$ cat src/rtl/seven_segments_scan_decoder_pkg.sv
// Shared types and constants for the seven-segment scan decoder.
//   seg_t         : one segment byte, hgfe_dcba, bit 7 = decimal point
//   scan_state_t  : sampler FSM states
//   SEG_TABLE     : segment pattern for hex digits 0..F (bit 7 clear)
//   SEG_BLANK     : all-segments-off pattern
//   is_onehot     : true when exactly one bit of an 8-bit vector is set
package seven_segments_scan_decoder_pkg;

    typedef logic [7:0] seg_t;

    typedef enum logic [1:0] {
        S_IDLE,
        S_SETTLE,
        S_HOLD
    } scan_state_t;

    localparam seg_t SEG_TABLE [16] = '{
        8'h3F, 8'h06, 8'h5B, 8'h4F, 8'h66, 8'h6D, 8'h7D, 8'h07,
        8'h7F, 8'h67, 8'h77, 8'h7C, 8'h39, 8'h5E, 8'h79, 8'h71
    };

    localparam seg_t SEG_BLANK = 8'h00;

    function automatic logic is_onehot(input logic [7:0] v);
        int n;
        n = 0;
        for (int i = 0; i < 8; i++) begin
            if (v[i]) n++;
        end
        return (n == 1);
    endfunction

endpackage

$ cat src/rtl/seven_segments_scan_decoder_if.sv
// Frame output port of the scan decoder: decoded frame plus valid/ready.
//   value [4*NUM_DIGITS] : digit i in value[4i+3:4i]
//   dp    [NUM_DIGITS]   : decimal point of each digit
//   blank [NUM_DIGITS]   : blank-digit flags (only when SEG_BLANK_EN is defined)
//   valid                : frame available, held until accepted
//   ready                : consumer accepts when valid && ready
// master = decoder side, slave = consumer side.
interface seven_segments_scan_decoder_if #(
    parameter int NUM_DIGITS = 8
) ();

    logic [4*NUM_DIGITS-1:0] value;
    logic [NUM_DIGITS-1:0]   dp;
    logic                    valid;
    logic                    ready;
`ifdef SEG_BLANK_EN
    logic [NUM_DIGITS-1:0]   blank;

    modport master (output value, output dp, output blank, output valid, input ready);
    modport slave  (input value, input dp, input blank, input valid, output ready);
`else
    modport master (output value, output dp, output valid, input ready);
    modport slave  (input value, input dp, input valid, output ready);
`endif

endinterface

$ cat src/rtl/seven_segments_scan_decoder_pattern_decode.sv
// Combinational segment pattern -> hex nibble lookup.
//   seg    in  7 : segments gfe_dcba (decimal point excluded)
//   hit    out 1 : pattern is decodable
//   nibble out 4 : decoded value, 0 when not decodable
//   blank  out 1 : pattern is all-off (only when SEG_BLANK_EN is defined)
// With SEG_BLANK_EN defined an all-off pattern counts as a legal digit
// (nibble 0); otherwise it is undecodable.
module seven_segments_scan_decoder_pattern_decode
    import seven_segments_scan_decoder_pkg::*;
(
    input  logic [6:0] seg,
`ifdef SEG_BLANK_EN
    output logic       blank,
`endif
    output logic       hit,
    output logic [3:0] nibble
);

    always_comb begin
        hit    = 1'b0;
        nibble = 4'h0;
        for (int i = 0; i < 16; i++) begin
            if (seg == SEG_TABLE[i][6:0]) begin
                hit    = 1'b1;
                nibble = 4'(i);
            end
        end
`ifdef SEG_BLANK_EN
        blank = (seg == SEG_BLANK[6:0]);
        if (blank) hit = 1'b1;
`endif
    end

endmodule

$ cat src/rtl/seven_segments_scan_decoder.sv
// Receive side of a multiplexed seven-segment bus. Waits for the digit
// select to sit stable and one-hot for SETTLE_CYCLES cycles, samples the
// segment lines, decodes the digit and assembles a full frame that is
// handed out on a valid/ready port.
//   clk, reset : single clock, synchronous active-high reset
//   an         : digit select, one-hot when a digit is driven
//   seg        : segments hgfe_dcba, bit 7 = decimal point
//   frame      : frame output port (value, dp, valid, ready, [blank])
//   error      : sticky, an undecodable pattern was sampled
//   overrun    : sticky, a completed frame was dropped under backpressure
// Optional feature macro: SEG_BLANK_EN (all-off digit is legal, adds blank).
module seven_segments_scan_decoder
    import seven_segments_scan_decoder_pkg::*;
#(
    parameter int NUM_DIGITS    = 8,
    parameter int SETTLE_CYCLES = 4
) (
    input  logic                  clk,
    input  logic                  reset,
    input  logic [NUM_DIGITS-1:0] an,
    input  logic [7:0]            seg,
    seven_segments_scan_decoder_if.master frame,
    output logic                  error,
    output logic                  overrun
);

    localparam int             CW              = $clog2(SETTLE_CYCLES + 1);
    localparam logic [CW-1:0]  SETTLE_C        = CW'(SETTLE_CYCLES);
    localparam logic [CW-1:0]  ONE_C           = CW'(1);
    // With a one-cycle settle time the first cycle of a new select is
    // already the sampling cycle.
    localparam bit             SAMPLE_ON_ENTRY = (SETTLE_CYCLES == 1);

    scan_state_t             state;
    logic [CW-1:0]           count;
    logic [NUM_DIGITS-1:0]   an_lat;
    logic [NUM_DIGITS-1:0]   mask;
    logic [4*NUM_DIGITS-1:0] shadow_val;
    logic [NUM_DIGITS-1:0]   shadow_dp;

    logic                    an_oh;
    logic                    an_same;
    logic                    sample;
    logic                    dec_hit;
    logic [3:0]              dec_nibble;
    logic [NUM_DIGITS-1:0]   mask_set;
    logic                    complete;
    logic [4*NUM_DIGITS-1:0] shadow_val_nxt;
    logic [NUM_DIGITS-1:0]   shadow_dp_nxt;

`ifdef SEG_BLANK_EN
    logic                    dec_blank;
    logic [NUM_DIGITS-1:0]   shadow_blank;
    logic [NUM_DIGITS-1:0]   shadow_blank_nxt;
`endif

    seven_segments_scan_decoder_pattern_decode u_decode (
        .seg    (seg[6:0]),
`ifdef SEG_BLANK_EN
        .blank  (dec_blank),
`endif
        .hit    (dec_hit),
        .nibble (dec_nibble)
    );

    assign an_oh   = is_onehot(8'(an));
    assign an_same = (an == an_lat);

    // Sample on the cycle the settle count reaches SETTLE_CYCLES.
    always_comb begin
        sample = 1'b0;
        case (state)
            S_IDLE:   sample = an_oh && SAMPLE_ON_ENTRY;
            S_SETTLE: sample = an_same ? ((count + ONE_C) == SETTLE_C)
                                       : (an_oh && SAMPLE_ON_ENTRY);
            S_HOLD:   sample = !an_same && an_oh && SAMPLE_ON_ENTRY;
            default:  sample = 1'b0;
        endcase
    end

    // The sampled digit is merged into the shadow frame combinationally so a
    // completing frame reaches the output register on the sampling edge.
    always_comb begin
        shadow_val_nxt = shadow_val;
        shadow_dp_nxt  = shadow_dp;
`ifdef SEG_BLANK_EN
        shadow_blank_nxt = shadow_blank;
`endif
        for (int i = 0; i < NUM_DIGITS; i++) begin
            if (sample && an[i]) begin
                shadow_val_nxt[4*i +: 4] = dec_nibble;
                shadow_dp_nxt[i]         = seg[7];
`ifdef SEG_BLANK_EN
                shadow_blank_nxt[i]      = dec_blank;
`endif
            end
        end
        mask_set = mask | (sample ? an : '0);
        complete = sample && (&mask_set);
    end

    always_ff @(posedge clk) begin
        if (reset) begin
            state  <= S_IDLE;
            count  <= '0;
            an_lat <= '0;
        end else begin
            case (state)
                S_IDLE: begin
                    if (an_oh) begin
                        an_lat <= an;
                        count  <= ONE_C;
                        state  <= SAMPLE_ON_ENTRY ? S_HOLD : S_SETTLE;
                    end
                end
                S_SETTLE, S_HOLD: begin
                    if (an_same) begin
                        if (state == S_SETTLE) begin
                            count <= count + ONE_C;
                            if ((count + ONE_C) == SETTLE_C) state <= S_HOLD;
                        end
                    end else if (an_oh) begin
                        an_lat <= an;
                        count  <= ONE_C;
                        state  <= SAMPLE_ON_ENTRY ? S_HOLD : S_SETTLE;
                    end else begin
                        count <= '0;
                        state <= S_IDLE;
                    end
                end
                default: begin
                    count <= '0;
                    state <= S_IDLE;
                end
            endcase
        end
    end

    always_ff @(posedge clk) begin
        if (reset) begin
            shadow_val  <= '0;
            shadow_dp   <= '0;
            mask        <= '0;
            frame.value <= '0;
            frame.dp    <= '0;
            frame.valid <= 1'b0;
            error       <= 1'b0;
            overrun     <= 1'b0;
`ifdef SEG_BLANK_EN
            shadow_blank <= '0;
            frame.blank  <= '0;
`endif
        end else begin
            shadow_val <= shadow_val_nxt;
            shadow_dp  <= shadow_dp_nxt;
            mask       <= complete ? '0 : mask_set;
`ifdef SEG_BLANK_EN
            shadow_blank <= shadow_blank_nxt;
`endif
            if (sample && !dec_hit) error <= 1'b1;

            if (complete) begin
                if (!frame.valid || frame.ready) begin
                    frame.value <= shadow_val_nxt;
                    frame.dp    <= shadow_dp_nxt;
                    frame.valid <= 1'b1;
`ifdef SEG_BLANK_EN
                    frame.blank <= shadow_blank_nxt;
`endif
                end else begin
                    overrun <= 1'b1;
                end
            end else if (frame.valid && frame.ready) begin
                frame.valid <= 1'b0;
            end
        end
    end

endmodule
$ cat src/flat_wrapper.sv
// flat-port wrapper written by rule: the top's interface ports become plain ports
module seven_segments_scan_decoder_flat import seven_segments_scan_decoder_pkg::*;
#(
    parameter int NUM_DIGITS    = 8,
    parameter int SETTLE_CYCLES = 4
)
  (clk, reset, an, seg, error, overrun, frame_value, frame_dp, frame_valid, frame_ready);
  seven_segments_scan_decoder_if #(.NUM_DIGITS(NUM_DIGITS)) frame_i ();
  input  logic clk;
  input  logic reset;
  input  logic [NUM_DIGITS-1:0] an;
  input  logic [7:0] seg;
  output logic error;
  output logic overrun;
  output wire logic [$bits(frame_i.value)-1:0] frame_value;
  output wire logic [$bits(frame_i.dp)-1:0] frame_dp;
  output wire logic [$bits(frame_i.valid)-1:0] frame_valid;
  input wire logic [$bits(frame_i.ready)-1:0] frame_ready;
  assign frame_value = frame_i.value;
  assign frame_dp = frame_i.dp;
  assign frame_valid = frame_i.valid;
  assign frame_i.ready = frame_ready;
  seven_segments_scan_decoder #(.NUM_DIGITS(NUM_DIGITS), .SETTLE_CYCLES(SETTLE_CYCLES)) u_core (.clk(clk), .reset(reset), .an(an), .seg(seg), .frame(frame_i), .error(error), .overrun(overrun));
endmodule
$ cat config.mk
export PLATFORM = asap7
export DESIGN_NAME = seven_segments_scan_decoder_flat
export DESIGN_NICKNAME = d
export VERILOG_FILES = /design/src/rtl/seven_segments_scan_decoder_pkg.sv /design/src/rtl/seven_segments_scan_decoder_if.sv /design/src/rtl/seven_segments_scan_decoder_pattern_decode.sv /design/src/rtl/seven_segments_scan_decoder.sv /design/src/flat_wrapper.sv
export SDC_FILE = /design/constraint.sdc
export NUM_CORES = 1
export LEC_CHECK = 0
export ABC_AREA = 1
export BUFFER_PORTS_ARGS = -buffer_cell BUFx4_ASAP7_75t_R
export CORE_MARGIN = 1
export CORE_UTILIZATION = 37
export CORNER = WC
export DETAILED_ROUTE_END_ITERATION = 6
export PLACE_DENSITY = 0.62
export REMOVE_ABC_BUFFERS = 1
export SLEW_MARGIN = 20
export SYNTH_ARGS = -nofsm -noshare
export SYNTH_HDL_FRONTEND = slang
export SYNTH_HIERARCHICAL = 1
export SYNTH_MINIMUM_KEEP_SIZE = 0
export SYNTH_SLANG_ARGS = --single-unit
$ cat constraint.sdc
# times in ps, capacitances in fF
create_clock -name clk -period 663 [get_ports clk]
set_clock_uncertainty 20 [all_clocks]
set_input_delay 132.6 -clock clk [delete_from_list [all_inputs] [get_ports clk]]
set_output_delay 132.6 -clock clk [all_outputs]
set_load 3 [all_outputs]
==> results by group <==
Cells and area
  – Synth-to-layout area growth: 10.2%
  – Finished Layout Cells: 817
  – Fin util: 41.1%
  – Ant. Diodes: 0
  – # fillers: 1103
  – Finished Cell Area: 91.1 sq um
  – Fin nets: 721
  – Most frequent cells in the layout: DFFHQNx1, INVx1, AND2x2
  – Commonest non-fill, non-tap cell in the layout: DFFHQNx1
  – Share of cells above drive strength 1: 38.6%

STA
  – Fin Setup TNS: 0 ps
  – RSZ-0062 raised after global routing: no
  – Final setup margin: 83.7 ps
  – Max-slew violations: 0
  – Slew Limit Headroom: slightly above 50%
  – Final hold violations: 0
  – Hold WS: a little over 60 ps
  – Crit path time final: 579 ps
  – Crit share post-route: 87.4%
  – Worst Tran Pin Value: ~160 ps
  – Fmax: 1730 MHz
  – Final setup viols: 0

Global route
  – Largest net degree at the start of global routing: 36
  – First-pass GRT wire length: 2250 um
  – Total grt overflow: 0
  – Total GRT Usage: 5.95%
  – Vias in the first global route: between 4000 and 5000

Yosys
  – Ys Warns: 34
  – Number of synthesized register bits: about 100
  – Mapped Cells: 658
  – Register area share after synthesis: 36.7%
  – Top-area cell type share of the netlist area: 36.7%
  – Mapped Area: 82.7 sq um
  – Yosys cell types: 32
  – Largest cells by area after synthesis: DFFHQNx1, AND2x2, NOR2x2, NOR2x1, OAI21x1
  – Syn avg cell area: 0.126 sq um
  – Largest area contributor in the netlist: DFFHQNx1

Clocking
  – Root Driver: BUFx4
  – Htree depth: 3
  – Worst-Skew Late Latency: ~97 ps
  – Sink Count: 104
  – Postcts setup bufs: 0
  – Cts hold-fix bufs: 0
  – Cts bufs inserted: 9
  – Clock-pin slew on the worst setup and hold paths: 44 ps
  – CTS tree: done
  – Longest Clk Path Bufs: 2
  – Post-CTS Resized: 0

Drt
  – Total Wirelength: 1330 um
  – DRC Markers: 0
  – 1st-iter DRT viols: 72
  – Post-route antenna net violation count: 0
  – Via count: 4821
  – First-pass detailed-route iteration total: 3
  – Vias/cell: 5.90
  – Wire per inst: 1.63 um

Power and ir drop
  – Clock share of power: a little under a third
  – Comb pwr share: 10.6%
  – VDD IR-drop max: 0.00120 V
  – Pwr Total: 0.256 mW
  – Leak: 1320 nW
  – Internal power: 0.193 mW
  – Switching power: 0.0619 mW
  – Sequential power share: 57.6%
  – Sw frac: 24.2%
  – Power Dens Cells: 2810 mW/mm^2

Place
  – Worst slack, placed: 19.7 ps
  – DP Area: 89.3 sq um
  – Inst Count DP: about 800
  – IO buf count: a little over 60
  – GP Congestion: 0.546
  – Hpwl dp: about 1000 um

Floorplanning
  – Core area: 221 sq um
  – Starting Density: 37.4%
  – Die Wd: 16.9 um
  – Cell Rows: 55
  – Die Y: 16.9 um
  – Boundary pin count: 62
  – Overall die area: 287 sq um

Run status
  – Run status: completed

Flow run
  – Maxcap violations: 0

Critical path
  – WP buf/inv: 4
  – CP max-delay cell: DFFHQNx1
  – CP peak stage delay: 110 ps
  – Setup CP Type: register to register
  – CP endpoint kind: register
  – Worst Path Max Fanout: 24
  – Critical-path cell list: INVx1, NOR2x1, AND3x1, NAND3x2, INVx4, BUFx2, NAND2x1, OA21x2, INVx1, OAI21x1, NOR2x2
  – Worst EP arrival: 634 ps
  – Worst path top cell family by delay: simple AND/OR/NAND/NOR gates
  – WP data required: 718 ps
  – Crit-path most repeated cell: INVx1
  – Kind of start point of the critical path: register

Worst hold path
  – Worst hold path class: register to register
## path summary, 6_finish.rpt
| kind | from | endpoint | slack, ps | depth (start not counted) |
|---|---|---|---|---|
| worst max-delay path | u_core/state[1]$_SDFFE_PP0P_ | u_core/frame.dp[4]$_SDFFE_PP0P_ | 84 | 11 |
| worst min-delay path | u_core/mask[1]$_SDFF_PP0_ | u_core/mask[1]$_SDFF_PP0_ | 62 | 1 |
| worst max register to register | u_core/state[1]$_SDFFE_PP0P_ | u_core/frame.dp[4]$_SDFFE_PP0P_ | 84 | 11 |
| worst min register to register | u_core/mask[1]$_SDFF_PP0_ | u_core/mask[1]$_SDFF_PP0_ | 62 | 1 |
## routing by layer
layer	global-route usage, %	routed length [um]	vias to the layer above
M4	2.34	77	43
M7	0	0	-
M3	12.2	655	136
M2	13.0	555	2546
M5	1.37	39	0
M1	-	-	2096
M6	0	0	0
## synth_stat cells, drive strengths merged
| cell | number |
|---|---|
| AOI21 | 8 |
| AOI211 | 2 |
| OR2 | 2 |
| OAI22 | 1 |
| NOR3 | 2 |
| AND3 | 4 |
| OA211 | 8 |
| XOR2 | 12 |
| OA21 | 28 |
| AND2 | 77 |
| MAJ | 1 |
| OR3 | 3 |
| DFFHQN | 104 |
| BUF | 40 |
| NAND3 | 9 |
| AOI22 | 1 |
| INV | 102 |
| OAI21 | 49 |
| NAND2 | 46 |
| NOR2 | 112 |
| AO21 | 47 |
## flip-flops by register name (all words and copies together), names as in the netlist
register	count
u_core/shadow_val	32
u_core/count	3
u_core/frame.valid	1
u_core/an_lat	8
u_core/state	2
u_core/overrun	1
u_core/error	1
u_core/frame.dp	8
u_core/frame.value	32
u_core/mask	8
u_core/shadow_dp	8
## cell type report
type | count | area, sq um | area share (%)
clock buffers | 15 | 1.71 | 1.87
clock inverters | 1 | 0.0729 | 0.0801
inverters | 102 | 4.61 | 5.06
multi-input cells | 412 | 43.8 | 48.1
flip-flops and latches | 104 | 30.3 | 33.3
well taps | 110 | 3.21 | 3.52
repair buffers | 73 | 7.38 | 8.10
## power by group through the flow
stage	sequential (mW)	clock, mW	combinational [mW]
after floorplan	0.154	0	0.0216
after global placement	0.154	0	0.0271
after global routing	0.147	0.0872	0.0286
after CTS	0.147	0.0838	0.0274
after detailed placement	0.154	0	0.0273
final	0.147	0.0815	0.0271
## worst register-to-register path, stage by stage (launching register included)
cell	delay [ps]
DFFHQNx1	110
INVx1	27
NOR2x1	26
AND3x1	61
NAND3x2	39
INVx4	22
BUFx2	83
NAND2x1	56
OA21x2	55
INVx1	20
OAI21x1	22
NOR2x2	17
## cells by family after synthesis
logic type | synth area share [%]
adder cells (fa/ha/maj) | 0.159
XOR/XNOR | 2.33
flip-flops | 36.7
buffers and inverters | 10.4
AO/OA/AOI/OAI | 18.4
AND/OR/NAND/NOR | 32.1
(Power assumes the default switching activity.)
